===== config.mk =====
export PLATFORM = ihp-sg13g2
export DESIGN_NAME = game_clock_ctrl
export DESIGN_NICKNAME = d
export VERILOG_FILES = /design/src/rtl/game_pkg.sv /design/src/rtl/freeze_timer.sv /design/src/rtl/game_clock_ctrl.sv
export SDC_FILE = /design/constraint.sdc
export NUM_CORES = 1
export LEC_CHECK = 0
export ABC_AREA = 1
export BUFFER_PORTS_ARGS = -buffer_cell sg13g2_buf_2
export CAP_MARGIN = 20
export CORE_AREA = 30 30 93 96
export CTS_CLUSTER_SIZE = 5
export DETAILED_ROUTE_END_ITERATION = 7
export DIE_AREA = 0 0 123 126
export PLACE_DENSITY = 0.57
export SETUP_SLACK_MARGIN = 0.05
export SYNTH_ARGS = -nofsm -noshare
export SYNTH_HDL_FRONTEND = slang
export SYNTH_SLANG_ARGS = --single-unit

===== constraint.sdc =====
create_clock -name clk -period 1.4 [get_ports clk]
set_input_delay 0.28 -clock clk [delete_from_list [all_inputs] [get_ports clk]]
set_output_delay 0.28 -clock clk [all_outputs]
set_load 0.03 [all_outputs]

===== src/rtl/game_pkg.sv =====
// Shared types and constants for the match-clock sequencer.
//   clk_state_e   : sequencer states
//   BCD_W         : width of one BCD digit / load-data bus
//   SEC_TENS_WRAP : value reloaded into the sec-tens digit when it borrows
//   FREEZE_W      : width of the post-goal freeze counter
package game_pkg;

  typedef enum logic [2:0] {
    ST_IDLE    = 3'd0,
    ST_LOAD    = 3'd1,
    ST_RUN     = 3'd2,
    ST_PAUSE   = 3'd3,
    ST_FREEZE  = 3'd4,
    ST_EXPIRED = 3'd5
  } clk_state_e;

  localparam int              BCD_W         = 4;
  localparam logic [BCD_W-1:0] SEC_TENS_WRAP = 4'd5;
  localparam int              FREEZE_W      = 4;

endpackage


===== src/rtl/freeze_timer.sv =====
// Post-goal freeze timer: loadable down counter stepped by one_sec ticks.
// Ports:
//   clk        in  system clock
//   resetN     in  asynchronous active-low reset (count clears to 0)
//   load_i     in  load load_val_i (has priority over a tick)
//   load_val_i in  FREEZE_W-bit reload value
//   tick_i     in  one-second tick, counts down while non-zero
//   done_o     out tick that takes the count from 1 to 0
module freeze_timer
  import game_pkg::*;
(
  input  logic                clk,
  input  logic                resetN,
  input  logic                load_i,
  input  logic [FREEZE_W-1:0] load_val_i,
  input  logic                tick_i,
  output logic                done_o
);

  logic [FREEZE_W-1:0] cnt_q;
  logic [FREEZE_W-1:0] cnt_d;

  always_comb begin
    cnt_d = cnt_q;
    if (load_i) begin
      cnt_d = load_val_i;
    end else if (tick_i && (cnt_q != '0)) begin
      cnt_d = cnt_q - 1'b1;
    end
  end

  always_ff @(posedge clk or negedge resetN) begin
    if (!resetN) begin
      cnt_q <= '0;
    end else begin
      cnt_q <= cnt_d;
    end
  end

  // Deliberately independent of load_i so the parent's next-state logic has
  // no combinational loop; the parent only looks at done_o when no goal is
  // pending.
  assign done_o = tick_i && (cnt_q == FREEZE_W'(1));

endmodule


===== src/rtl/game_clock_ctrl.sv =====
// Match-clock sequencer. Drives three cascaded BCD down-counter digits
// (minutes, sec-tens, sec-units) with per-digit enables and loads, wraps the
// sec-tens digit 0->5, stops at 0:00 and reports time-up.
// Ports:
//   clk, resetN                        clock, asynchronous active-low reset
//   start_game, pause_toggle, goal     1-cycle control pulses
//   one_sec                            1-cycle tick once per second
//   tc_units, tc_tens, tc_mins         digit-is-zero flags from the counters
//   ena_units/tens/mins                decrement enables to the digits
//   loadN_units/tens/mins              active-low loads to the digits
//   din_units/tens/mins                load data to the digits
//   running                            clock is counting (RUN)
//   time_up                            match time expired (EXPIRED)
module game_clock_ctrl
  import game_pkg::*;
#(
  parameter int INIT_MIN    = 3,
  parameter int INIT_TENS   = 0,
  parameter int INIT_UNITS  = 0,
  parameter int FREEZE_SECS = 3
) (
  input  logic             clk,
  input  logic             resetN,
  input  logic             start_game,
  input  logic             pause_toggle,
  input  logic             goal,
  input  logic             one_sec,
  input  logic             tc_units,
  input  logic             tc_tens,
  input  logic             tc_mins,
  output logic             ena_units,
  output logic             ena_tens,
  output logic             ena_mins,
  output logic             loadN_units,
  output logic             loadN_tens,
  output logic             loadN_mins,
  output logic [BCD_W-1:0] din_units,
  output logic [BCD_W-1:0] din_tens,
  output logic [BCD_W-1:0] din_mins,
  output logic             running,
  output logic             time_up
);

  clk_state_e state_q;
  clk_state_e state_d;

  logic expire_cond;
  logic freeze_load;
  logic freeze_tick;
  logic freeze_done;

  // All three digits at zero: the clock reads 0:00.
  assign expire_cond = tc_units && tc_tens && tc_mins;
  assign freeze_tick = one_sec && (state_q == ST_FREEZE);

  freeze_timer u_freeze_timer (
    .clk        (clk),
    .resetN     (resetN),
    .load_i     (freeze_load),
    .load_val_i (FREEZE_W'(FREEZE_SECS)),
    .tick_i     (freeze_tick),
    .done_o     (freeze_done)
  );

  // Next-state logic; start_game overrides everything.
  always_comb begin
    state_d     = state_q;
    freeze_load = 1'b0;
    if (start_game) begin
      state_d = ST_LOAD;
    end else begin
      unique case (state_q)
        ST_IDLE: state_d = ST_IDLE;
        ST_LOAD: state_d = ST_RUN;
        ST_RUN: begin
          if (expire_cond) begin
            state_d = ST_EXPIRED;
          end else if (goal) begin
            state_d     = ST_FREEZE;
            freeze_load = 1'b1;
          end else if (pause_toggle) begin
            state_d = ST_PAUSE;
          end
        end
        ST_PAUSE: begin
          if (goal) begin
            state_d     = ST_FREEZE;
            freeze_load = 1'b1;
          end else if (pause_toggle) begin
            state_d = ST_RUN;
          end
        end
        ST_FREEZE: begin
          // A further goal restarts the freeze; pause_toggle is ignored.
          if (goal) begin
            freeze_load = 1'b1;
          end else if (freeze_done) begin
            state_d = ST_RUN;
          end
        end
        ST_EXPIRED: state_d = ST_EXPIRED;
        default:    state_d = ST_IDLE;
      endcase
    end
  end

  always_ff @(posedge clk or negedge resetN) begin
    if (!resetN) begin
      state_q <= ST_IDLE;
    end else begin
      state_q <= state_d;
    end
  end

  // Digit controls. Any concurrent control pulse suppresses the decrement so
  // that the second in which it arrives is not consumed.
  always_comb begin
    ena_units   = (state_q == ST_RUN) && one_sec && !expire_cond
                  && !goal && !start_game && !pause_toggle;
    ena_tens    = ena_units && tc_units;
    ena_mins    = ena_tens && tc_tens;
    loadN_units = 1'b1;
    loadN_tens  = 1'b1;
    loadN_mins  = 1'b1;
    din_units   = '0;
    din_tens    = '0;
    din_mins    = '0;
    if (state_q == ST_LOAD) begin
      loadN_units = 1'b0;
      loadN_tens  = 1'b0;
      loadN_mins  = 1'b0;
      din_units   = BCD_W'(INIT_UNITS);
      din_tens    = BCD_W'(INIT_TENS);
      din_mins    = BCD_W'(INIT_MIN);
    end else if (ena_tens && tc_tens) begin
      // Tens digit borrows from minutes: reload 5 instead of counting to 9.
      loadN_tens = 1'b0;
      din_tens   = SEC_TENS_WRAP;
    end
    running = (state_q == ST_RUN);
    time_up = (state_q == ST_EXPIRED);
  end

endmodule


-- Yosys cells after proc, flatten, opt, wreduce, memory -nomap -nowiden
Index checks and enable logic that the tools add are counted.
Widths: inputs -> output; s select.
- add/subtract/negate cells: 1
- multipliers: 0
- div/mod/pow operators: 0
- $lt $le $gt $ge: 0
- equality and inequality tests: 10
- shift-type cells: 0
- muxes and demuxes: 21
- bitwise operators: 0
- reduce and logical (&&, ||, !) cells: 20
- operators with widths (kind ; number):
    $mux 3 ; 10
    $pmux 3 s5 ; 1
    $logic_and 1x1->1 ; 12
    $mux 4 ; 2
    $eq 3x2->1 const B ; 2
    $eq 3x3->1 const B ; 2
    $mux 1 ; 6
    $ne 3x3->1 const B ; 2
    $ne 5x4->1 const B ; 1
    $eq 4x1->1 const B ; 1
    $logic_not 1->1 ; 4
    $ne 4x4->1 const B ; 1
    $reduce_and 4->1 ; 1
    $reduce_bool 4->1 ; 1
    $sub 4x1->4 const B ; 1
    $eq 3x1->1 const B ; 1
    $mux 2 ; 1
    $pmux 1 s2 ; 1
    $reduce_bool 2->1 ; 1
    $reduce_or 2->1 ; 1
- flip-flop bits (word level): 7
- bits in latches: 0
- bits in writable memories: 0
- memory bits (read-only): 0
- output and inout port bits: 20
- logic and storage cells: 54
- memories kept: 0

-- Longest topological paths before layout
Gate-level depths: netlist (run 1).
- depth in word-level cells: 11
- depth in mapped cells: 8
- gate-level depth less buffers: 8

-- Cells and area by module
A second synthesis (run 1) with hierarchy kept.
- cell total of the unflattened synthesis: 101
- area total of the unflattened synthesis: 1106.8 µm²
- modules (own cells, without submodules) (module ; times used ; cells each ; area each (µm²) ; seq. area each (µm²)):
    game_clock_ctrl ; 1 ; 62 ; 622.3 ; 147.0
    freeze_timer ; 1 ; 39 ; 484.4 ; 196.0

-- Least setup slack after synthesis (run 1)
Ideal clock, no wire load.
- path kind: reg-to-output
- start point: register state_q[1]
- end point: output din_tens[0]
- arrival time: 1155 ps
- slack: -35 ps
- cell stages (with the launch flop): 7
- buffers on the path: 1
- path through: dfrbpq_1 -> inv_4 -> nor3_2 -> nand3_1 -> nand3b_1 -> nor2_2 -> buf_1
- longest elaborated chain between the ends: 10
- elaborated cells between the ends (all ways): 11
- those cells by class: eq/ne: 2; mux: 2; reduce/logical: 7
- RTL lines (what ; line ; RTL):
    start: declaration ; game_clock_ctrl.sv:44 ; clk_state_e state_q;
    start signal: assignment ; game_clock_ctrl.sv:111 ; state_q <= state_d;
    $eq 3x2->1 ; -- ;
    via running ; game_clock_ctrl.sv:40 ; output logic running,
    $logic_and 1x1->1 (2 in a row) ; game_clock_ctrl.sv:118 ; ena_units = (state_q == ST_RUN) && one_sec && !expire_cond
    $logic_and 1x1->1 (3 in a row) ; game_clock_ctrl.sv:119 ; && !goal && !start_game && !pause_toggle;
    $logic_and 1x1->1 ; game_clock_ctrl.sv:120 ; ena_tens = ena_units && tc_units;
    $logic_and 1x1->1 ; game_clock_ctrl.sv:135 ; end else if (ena_tens && tc_tens) begin
    via ena_mins ; game_clock_ctrl.sv:33 ; output logic ena_mins,
    $mux 3 ; game_clock_ctrl.sv:135 ;
    $mux 3 ; game_clock_ctrl.sv:128 ; if (state_q == ST_LOAD) begin
    end: declaration ; game_clock_ctrl.sv:38 ; output logic [BCD_W-1:0] din_tens,
The timed path passes the listed nets, and every way through them passes these cells.

-- Worst setup path after layout (run 1)
- start point: register state_q[1]
- end point: output loadN_tens
- longest elaborated chain between the ends: 10
- elaborated cells between the ends (all ways): 11
- those cells by class: eq/ne: 2; mux: 2; reduce/logical: 7
- RTL lines (what ; line ; RTL):
    $eq 3x2->1 ; game_clock_ctrl.sv:118 ;
    $logic_and 1x1->1 (2 in a row) ; game_clock_ctrl.sv:118 ;
    $logic_and 1x1->1 (3 in a row) ; game_clock_ctrl.sv:119 ;
    $logic_and 1x1->1 ; game_clock_ctrl.sv:120 ;
    $logic_and 1x1->1 ; game_clock_ctrl.sv:135 ;
    $mux 1 ; game_clock_ctrl.sv:135 ;
    $mux 1 (*) ; game_clock_ctrl.sv:128 ;
    end: declaration ; game_clock_ctrl.sv:35 ; output logic loadN_tens,
Every way passes the cells marked *; elsewhere a longest branch is shown, timed or not.

==> results of run 1 <==
[final cells by class]
cell class	count	area (µm²)	area share [%]
tie cells	8	58.1	4.68
repair buffers	28	240	19.3
clock buffers	3	27.2	2.19
inverters	10	59.9	4.82
flip-flops and latches	7	348	28.1
multi-input cells	57	503	40.5
clock inverters	1	5.44	0.439
[power by group through the flow]
| stage | registers, µW | logic, µW | clock network (µW) |
|---|---|---|---|
| finish | 364 | 275 | 85.8 |
| global route | 369 | 304 | 99.8 |
| CTS | 365 | 264 | 88.2 |
| detailed placement | 368 | 260 | 0 |
| global placement | 367 | 260 | 0 |
| floorplan | 360 | 195 | 0 |
[worst max-delay path: cells and delay by family (launching register included)]
kind	cells	cell delay, ns
buffers and inverters	2	0.15
DFF	1	0.20
and+or+nand+nor	5	0.54
[layout by cell type (no fill, tap or decap)]
| cell | n |
|---|---|
| nand3b_1 | 4 |
| buf_2 | 23 |
| nor3_2 | 1 |
| a21oi_1 | 2 |
| inv_1 | 10 |
| nor2b_1 | 6 |
| dfrbpq_2 | 3 |
| nor3_1 | 4 |
| nand2b_1 | 3 |
| nor2_2 | 2 |
| nand3_1 | 6 |
| and2_1 | 1 |
| dfrbpq_1 | 4 |
| inv_4 | 1 |
| o21ai_1 | 6 |
| tielo | 8 |
| nand2_1 | 17 |
| buf_1 | 8 |
| nor2_1 | 5 |
[kinds of logic (layout without fill, tap and decap cells)]
kind of cell	after synthesis	count (layout)
AOI/OAI and AO/OA	8	8
buffers and inverters	22	42
DFF	7	7
other	1	8
and+or+nand+nor	49	49
[registers in the layout, summed over array words and instances (netlist names)]
name / count
u_freeze_timer.cnt_q: 4
state_q: 3
[worst max-delay path by stage]
| stage | slack (ns) | cells after the start | end | start |
|---|---|---|---|---|
| global placement | 0.16 | 7 | loadN_tens | goal |
| global route | 0.01 | 7 | loadN_tens | state_q[1]$_DFFE_PN0P_ |
| CTS | 0.06 | 7 | loadN_tens | state_q[1]$_DFFE_PN0P_ |
| floorplan | -0.03 | 6 | din_tens[0] | state_q[1]$_DFFE_PN0P_ |
| detailed placement | 0.12 | 7 | loadN_tens | goal |
| finish | 0.09 | 7 | loadN_tens | state_q[1]$_DFFE_PN0P_ |
[metal layers]
layer / vias to the layer above / global-route usage, % / routed length, µm
Metal1: 313 / - / -
Metal2: 231 / 5.71 / 1480
Metal3: 0 / 3.47 / 992
Metal4: 0 / 0 / 0
Metal5: - / 0 / 0
[Yosys cell counts]
master    number  area (µm²)
tielo          1        7.26
and2_1         1        9.07
buf_1         12        87.1
nand2_1       17         123
nor3_2         1        16.3
inv_4          1        10.9
inv_1          9        49.0
dfrbpq_1       7         343
nand3_1        6        54.4
nor2_2         2        21.8
nor3_1         4        36.3
nor2b_1        6        54.4
a21oi_1        2        18.1
nand2b_1       3        27.2
nand3b_1       4        50.8
o21ai_1        6        54.4
nor2_1         5        36.3
[repair_timing]
item / 4_1_cts / 5_1_grt
setup endpoints to repair: 4 / 6
endpoints found under the hold margin: 0 / 0
hold buffers: 0 / 0
gates resized for setup: 0 / 2
setup buffers: 3 / 5
pin swaps: 1 / 3
[metrics by stage]
| stage | setup slack [ns] | util, % | area [µm²] | std cells | power (µW) |
|---|---|---|---|---|---|
| global placement | 0.155 | 28.6 | 1150 | 102 | 627 |
| global route | 0.0110 | 31.0 | 1240 | 114 | 773 |
| floorplan | -0.0340 | - | 1070 | 94 | 555 |
| detailed placement | 0.123 | 28.6 | 1150 | 102 | 628 |
| finish | 0.0871 | 31.0 | 1240 | 114 | 725 |
| CTS | 0.0566 | 30.0 | 1200 | 109 | 718 |
==> flow_metrics.env, run 1 <==
export IMPL_pwr_share_comb_pct=38.0
export IMPL_path_clk_slew_ns=0.04
export IMPL_seqPwrFrac_pct=50.2
export IMPL_cts_sinks=7
export IMPL_drv_fanout=0
export IMPL_dr_total_vias=544
export IMPL_period_needed_ns=1.31
export IMPL_reg2reg_depth=7
export IMPL_p_int_uw=485
export IMPL_status="complete, no violations"
export IMPL_viasPerCell=4.77
export IMPL_min_path_type="reg -> reg"
export IMPL_grt_pass1_wl_mm=3.62
export IMPL_fp_dieH_um=126
export IMPL_drtPass1Iterations=4
export IMPL_clk_latency_ns=0.15
export IMPL_crit_path_end_kind="output port"
export IMPL_whs_path_depth=2
export IMPL_worstHoldEndpoint="u_freeze_timer.cnt_q[3]$_DFFE_PN0P_"
export IMPL_ioPinCount=29
export IMPL_cap_violations=0
export IMPL_r2r_setup_slack_ns=0.34
export IMPL_final_antenna_net_count=0
export IMPL_p_clk_share_pct=11.8
export IMPL_drt_initial_drc_count=38
export IMPL_antenna_found_initial=0
export IMPL_switching_share_pct=33.0
export IMPL_fin_tns_setup_ns=0
export IMPL_grt_pass1_vias=530
export IMPL_synthToLayoutAreaGrowth_pct=24.1
export IMPL_synth_compound_area_share_pct=7.26
export IMPL_synth_distinct_cells=17
export IMPL_cts_root_buf="buf_2"
export IMPL_cpPeakStageDelay_ns=0.20
export IMPL_timing_final_hold_violations=0
export IMPL_rsz0062_at_grt="true"
export IMPL_clock_skew_ns=0.00208
export IMPL_syn_area_per_cell_um2=11.5
export IMPL_crit_chain="inv_4 -> nor3_2 -> nand3_1 -> nand3b_1 -> nor2_2 -> nor2_1 -> buf_2"
export IMPL_wl_per_cell_um=21.7
export IMPL_grt_max_degree=8
export IMPL_die_width_um=123
export IMPL_cellPowerDensity_nw_per_um2=584
export IMPL_fillers=301
export IMPL_max_freq_mhz=762
export IMPL_tap_cells=0
export IMPL_num_rows=17
export IMPL_synth_simple_area_share_pct=43.0
export IMPL_synthesis_instances=87
export IMPL_core_um2=4010
export IMPL_drt_total_wl_mm=2.47
export IMPL_synth_seq_cells=7
export IMPL_slowest_stage="dfrbpq_2"
export IMPL_hold_slack_ns=0.308
export IMPL_cp_start_kind="flop"
export IMPL_htreeDepth=1
export IMPL_path_max_fanout=4
export IMPL_p_leak_uw=0.173
export IMPL_overflow=0
export IMPL_cts_buffer_depth=2
export IMPL_cp_arrival_ns=1.03
export IMPL_setup_violations=0
export IMPL_period_share_pct=93.8
export IMPL_cts_buffers=3
export IMPL_place_congestion=0.498
export IMPL_crit_type="reg -> out"
export IMPL_switchingPower_uw=239
export IMPL_dpl_hpwl_mm=2.13
export IMPL_diodes=0
export IMPL_drive_gt1_share_pct=26.3
export IMPL_max_slew_margin_pct=91.1
export IMPL_critical_path_required_ns=1.12
export IMPL_synth_yosys_seq_area_share_pct=34.3
export IMPL_port_buffers=20
export IMPL_peakVddDrop_mv=1.91
export IMPL_initial_utilization_pct=24.9
export IMPL_netlist_area_um2=1000
export IMPL_drc=0
export IMPL_cts_tree="done"
export IMPL_yosys_warnings=1
export IMPL_hold_start="u_freeze_timer.cnt_q[3]$_DFFE_PN0P_"
export IMPL_reg2reg_from="state_q[0]$_DFFE_PN0P_"
export IMPL_synth_xor_area_share_pct=0
export IMPL_synthMuxAreaShare_pct=0
export IMPL_grt_usage_pct=2.22
export IMPL_finalNetCount=124
export IMPL_drv_slew=0
export IMPL_dieArea_um2=15500
export IMPL_worstMarginPinSlew_ns=0.222
export IMPL_synth_comb_area_leader="simple AND/OR/NAND/NOR gates"
export IMPL_reg2reg_to="u_freeze_timer.cnt_q[1]$_DFFE_PN0P_"
Note: power is estimated with default switching activity, not from simulation.
==> run 2, diff against run 1 <==
clock period = 1.6 ns   (was 1.4 ns; I/O delays follow)
==> run 2 against run 1 <==
  * Utilization shrank 1.2 points
  * Largest power group unchanged
  * First-iteration DRC count shrank 32%
  * Combinational power shrank 17%
==> flow_metrics.env, run 2 (synthesis results as in run 1) <==
export IMPL_antenna_found_initial=0
export IMPL_drive_gt1_share_pct=25.0
export IMPL_overflow=0
export IMPL_drtPass1Iterations=4
export IMPL_crit_path_end_kind="output port"
export IMPL_cts_buffer_depth=2
export IMPL_wl_per_cell_um=22.6
export IMPL_max_freq_mhz=720
export IMPL_slowest_stage="dfrbpq_1"
export IMPL_place_ws_ns=0.237
export IMPL_fin_tns_setup_ns=0
export IMPL_grt_pass1_wl_mm=3.68
export IMPL_p_leak_uw=0.177
export IMPL_path_clk_slew_ns=0.05
export IMPL_dieArea_um2=15500
export IMPL_clk_latency_ns=0.15
export IMPL_initial_utilization_pct=24.9
export IMPL_fp_dieH_um=126
export IMPL_cts_buffers=3
export IMPL_critical_path_required_ns=1.28
export IMPL_core_um2=4010
export IMPL_max_slew_margin_pct=90.8
export IMPL_die_width_um=123
export IMPL_rsz0062_at_grt="false"
export IMPL_status="complete, no violations"
export IMPL_most_common_layout_cells="buf_2 (23), nand2_1 (17), inv_1 (10), tielo (8), dfrbpq_1 (7)"
export IMPL_drt_total_wl_mm=2.44
export IMPL_grt_pass1_vias=550
export IMPL_clock_skew_ns=0.00408
export IMPL_largest_register_ffs=4
export IMPL_grt_usage_pct=2.21
export IMPL_path_max_fanout=4
export IMPL_reg2reg_depth=6
export IMPL_period_share_pct=86.7
export IMPL_dr_total_vias=521
export IMPL_largest_register="u_freeze_timer.cnt_q"
export IMPL_tap_cells=0
export IMPL_reg_top3="u_freeze_timer.cnt_q: 4 flops, state_q: 3 flops"
export IMPL_drv_slew=0
export IMPL_p_total_uw=624
export IMPL_cts_root_buf="buf_2"
export IMPL_num_rows=17
export IMPL_cpPeakStageDelay_ns=0.24
export IMPL_drc=0
export IMPL_critPathBufInv=2
export IMPL_dpl_hpwl_mm=2.14
export IMPL_drv_fanout=0
export IMPL_worstMarginPinSlew_ns=0.230
export IMPL_min_path_type="reg -> reg"
export IMPL_layout_area_seq_um2=343
export IMPL_grt_max_degree=8
export IMPL_port_buffers=20
export IMPL_peakVddDrop_mv=2.70
export IMPL_post_cts_repair_setup_buffers=0
export IMPL_setup_violations=0
export IMPL_diodes=0
export IMPL_critPathTopFamily="simple AND/OR/NAND/NOR gates"
export IMPL_synthToLayoutAreaGrowth_pct=19.2
export IMPL_viasPerCell=4.82
export IMPL_final_common_cell="buf_2"
export IMPL_cts_tree="done"
export IMPL_timing_final_hold_violations=0
export IMPL_ioPinCount=29
export IMPL_finalWorstSetupSlack_ns=0.212
export IMPL_htreeDepth=1
export IMPL_period_needed_ns=1.39
export IMPL_crit_chain="inv_4 -> nor3_2 -> nand3_1 -> nand3b_1 -> nor2_2 -> nor2_1 -> buf_2"
export IMPL_whs_path_depth=2
export IMPL_place_congestion=0.530
export IMPL_cellPowerDensity_nw_per_um2=523
export IMPL_crit_type="reg -> out"
export IMPL_final_antenna_net_count=0
export IMPL_cts_resized=0
export IMPL_fillers=292
export IMPL_drt_initial_drc_count=26
export IMPL_cts_sinks=7
export IMPL_cap_violations=0
export IMPL_cp_arrival_ns=1.07
export IMPL_cp_num_cells=7
export IMPL_multiInputGateArea_um2=503
export IMPL_cp_start_kind="flop"
export IMPL_cts_hold_fix_buffers=0
export IMPL_finalNetCount=118
-- run 2: cell count changes in the layout (fill, tap and decap cells not counted) --
cell,delta
buf_1,-6
dfrbpq_1,+3
dfrbpq_2,-3
-- run 2: report_power, final --
group / switching (µW) / total, µW / internal (µW)
registers: 29.0 / 318 / 289
logic: 143 / 229 / 86.3
clock network: 38.1 / 77.1 / 38.8
-- run 2: worst paths after layout --
path                                                      from                             endpoint  slack [ns]
max in group asynchronous                               resetN               state_q[1]$_DFFE_PN0P_        1.16
min reg2reg                u_freeze_timer.cnt_q[3]$_DFFE_PN0P_  u_freeze_timer.cnt_q[3]$_DFFE_PN0P_        0.30
min                        u_freeze_timer.cnt_q[3]$_DFFE_PN0P_  u_freeze_timer.cnt_q[3]$_DFFE_PN0P_        0.30
min in group asynchronous                               resetN  u_freeze_timer.cnt_q[0]$_DFFE_PN0P_        0.41
max                                     state_q[1]$_DFFE_PN0P_                           loadN_tens        0.21
max reg2reg                             state_q[0]$_DFFE_PN0P_  u_freeze_timer.cnt_q[1]$_DFFE_PN0P_        0.55
-- run 2: routing by layer --
metal / vias up / wire length [µm] / track usage, %
Metal1: 305 / - / -
Metal2: 214 / 1360 / 5.32
Metal3: 2 / 1070 / 3.71
Metal4: 0 / 2 / 0
Metal5: - / 0 / 0
-- run 2: area by class of cell --
type                    instances  share of cell area, %
clock inverters                 1                  0.457
multi-input cells              57                   42.2
flip-flops and latches          7                   28.8
tie cells                       8                   4.87
repair buffers                 22                   16.4
inverters                      10                   5.02
clock buffers                   3                   2.28
-- run 2: worst reg2reg max path: cells and delay by family (launching register included) --
family	cells	stage delay (ns)
and+or+nand+nor	5	0.66
DFF	1	0.21
buffers and inverters	1	0.07
-- run 2: per-stage QoR --
| step | cell area, µm² | instances | hold WS [ns] | utilization (%) |
|---|---|---|---|---|
| after floorplan | 1050 | 94 | 0.268 | - |
| after global placement | 1140 | 102 | 0.292 | 28.6 |
| after detailed placement | 1140 | 102 | 0.288 | 28.6 |
| after CTS | 1180 | 106 | 0.302 | 29.4 |
| after global routing | 1190 | 108 | 0.331 | 29.7 |
| final | 1190 | 108 | 0.301 | 29.7 |
==> run 3, diff against run 2 <==
PLACE_DENSITY = 0.59   (was 0.57)
SYNTH_HIERARCHICAL = 1   (was not set)
==> run 3 against run 2 <==
  * Global-route usage increased by 0.17 points
  * Sequential cell count unchanged
  * Count of clock-buffer cells in the layout unchanged
  * Sequential power rose by 12%
  * Highest routed layer unchanged
==> flow_metrics.env, run 3 <==
export IMPL_p_leak_uw=0.171
export IMPL_drv_slew=0
export IMPL_cp_start_kind="flop"
export IMPL_multiInputGateArea_um2=590
export IMPL_syn_area_per_cell_um2=11.0
export IMPL_max_freq_mhz=688
export IMPL_synth_area_leaders="dfrbpq_1 (31%), nand2_1 (15%), buf_1 (7.9%)"
export IMPL_viasPerCell=4.98
export IMPL_final_area_um2=1310
export IMPL_setup_violations=0
export IMPL_core_um2=4010
export IMPL_synth_distinct_cells=22
export IMPL_grt_usage_pct=2.38
export IMPL_num_rows=17
export IMPL_cts_sinks=7
export IMPL_drv_fanout=0
export IMPL_final_antenna_net_count=0
export IMPL_cts_root_buf="buf_2"
export IMPL_synth_top_area_cell="dfrbpq_1"
export IMPL_cts_buffer_depth=2
export IMPL_place_congestion=0.565
export IMPL_timing_final_hold_violations=0
export IMPL_fin_tns_setup_ns=0
export IMPL_reg_top3="u_freeze_timer/cnt_q: 4 flops, state_q: 3 flops"
export IMPL_max_slew_margin_pct=90.3
export IMPL_ys_top_cells_by_count="nand2_1 (23), buf_1 (12), inv_1 (10), nand3_1 (9), nor2_1 (8)"
export IMPL_period_needed_ns=1.45
export IMPL_synth_seq_cells=7
export IMPL_antenna_found_initial=0
export IMPL_grt_pass1_vias=626
export IMPL_rsz0062_at_grt="false"
export IMPL_cp_arrival_ns=1.13
export IMPL_ioPinCount=29
export IMPL_htreeDepth=1
export IMPL_grt_max_degree=8
export IMPL_critical_path_required_ns=1.28
export IMPL_wl_per_cell_um=21.0
export IMPL_peakVddDrop_mv=3.74
export IMPL_clk_latency_ns=0.14
export IMPL_wl_metal2_mm=1.10
export IMPL_path_max_fanout=5
export IMPL_crit_path_end_kind="output port"
export IMPL_most_common_layout_cells="nand2_1 (23), buf_2 (23), inv_1 (11), tielo (10), nand3_1 (9)"
export IMPL_route_metal4_wl_um=17
export IMPL_drc=0
export IMPL_cts_tree="done"
export IMPL_drt_initial_drc_count=26
export IMPL_tap_cells=0
export IMPL_dieArea_um2=15500
export IMPL_min_path_type="reg -> reg"
export IMPL_utilization_pct=32.6
export IMPL_fp_dieH_um=126
export IMPL_die_width_um=123
export IMPL_overflow=0
export IMPL_finalNetCount=133
export IMPL_post_cts_repair_setup_buffers=0
export IMPL_synthToLayoutAreaGrowth_pct=18.0
export IMPL_dpl_cell_area_um2=1270
export IMPL_dr_total_vias=612
export IMPL_worstMarginPinSlew_ns=0.242
export IMPL_status="complete, no violations"
export IMPL_layout_area_seq_um2=343
export IMPL_synth_most_common_cell="nand2_1"
export IMPL_cap_violations=0
export IMPL_synth_yosys_seq_area_share_pct=31.0
export IMPL_synth_ff_type="dfrbpq_1"
export IMPL_cellPowerDensity_nw_per_um2=551
export IMPL_drt_total_wl_mm=2.58
export IMPL_cts_resized=0
export IMPL_largest_register="u_freeze_timer/cnt_q"
export IMPL_drive_gt1_share_pct=26.0
export IMPL_clock_skew_ns=0.000512
export IMPL_drtPass1Iterations=4
export IMPL_synthesis_instances=101
export IMPL_initial_utilization_pct=27.6
export IMPL_diodes=0
export IMPL_netlist_area_um2=1110
export IMPL_cts_hold_fix_buffers=0
export IMPL_port_buffers=20
export IMPL_grt_pass1_wl_mm=4.02
export IMPL_metal3WireLength_mm=1.47
export IMPL_largest_register_ffs=4
export IMPL_dpl_hpwl_mm=2.30
export IMPL_cts_buffers=3
export IMPL_fillers=287
export IMPL_path_clk_slew_ns=0.04
export IMPL_period_share_pct=90.9
export IMPL_crit_type="reg -> out"
export IMPL_synth_top_area_share_pct=31.0
export IMPL_yosys_warnings=4
-- run 3: cell count changes in the layout (fill, tap and decap cells not counted), moves of 3 or more --
| cell | delta |
|---|---|
| nand2_1 | +6 |
| nand3_1 | +3 |
| nand3b_1 | -3 |
| nor2_1 | +3 |
-- run 3: layout make-up --
class / count / area share (%)
multi-input cells: 68 / 45.1
tie cells: 12 / 6.67
flip-flops and latches: 7 / 26.2
clock buffers: 3 / 2.08
repair buffers: 20 / 13.9
clock inverters: 1 / 0.417
inverters: 12 / 5.56
-- run 3: through the flow --
step / power [µW] / hold slack (ns) / cells / setup slack [ns]
detailed placement: 650 / 0.318 / 119 / 0.235
finish: 720 / 0.328 / 123 / 0.146
floorplan: 573 / 0.294 / 111 / 0.137
global placement: 648 / 0.322 / 119 / 0.266
CTS: 729 / 0.331 / 123 / 0.121
global route: 769 / 0.349 / 123 / 0.0573
-- run 3: path summary, 6_finish.rpt --
check,slack [ns],start,cells past startpoint,to
min in group asynchronous,0.41,resetN,1,state_q[0]$_DFFE_PN0P_
max reg2reg,0.32,state_q[0]$_DFFE_PN0P_,9,u_freeze_timer/cnt_q[2]$_DFFE_PN0P_
min reg2reg,0.33,state_q[0]$_DFFE_PN0P_,2,state_q[0]$_DFFE_PN0P_
max in group asynchronous,1.17,resetN,1,u_freeze_timer/cnt_q[3]$_DFFE_PN0P_
min,0.33,state_q[0]$_DFFE_PN0P_,2,state_q[0]$_DFFE_PN0P_
max,0.15,state_q[1]$_DFFE_PN0P_,7,loadN_tens
-- run 3: metal layers --
| layer | share of wire (%) | GRT usage, % | vias up |
|---|---|---|---|
| Metal2 | 43 | 4.57 | 262 |
| Metal4 | 0.66 | 0 | 0 |
| Metal1 | - | - | 343 |
| Metal3 | 57 | 4.86 | 7 |
| Metal5 | 0 | 0 | - |
-- run 3: logic make-up (layout without fill, tap and decap cells) --
logic type	after synthesis	after routing	synth area share (%)
flip-flops	7	7	31.0
buffers and inverters	24	36	14.4
other	2	12	1.31
AND/OR/NAND/NOR	59	59	45.9
AO/OA/AOI/OAI	9	9	7.38
-- run 3: power breakdown --
| group | total [µW] | switching, µW | internal, µW |
|---|---|---|---|
| Combinational | 288 | 182 | 107 |
| Sequential | 356 | 35.6 | 321 |
| Clock | 75.3 | 36.4 | 38.8 |
-- run 3: worst max-delay path, cell delays in order, from the launching register on --
cell and delay [ns]:
dfrbpq_1 0.21, inv_4 0.04, nor3_2 0.15, nand3_1 0.12, nand3b_1 0.18, nor2_2 0.12
nor2_1 0.05, buf_2 0.12
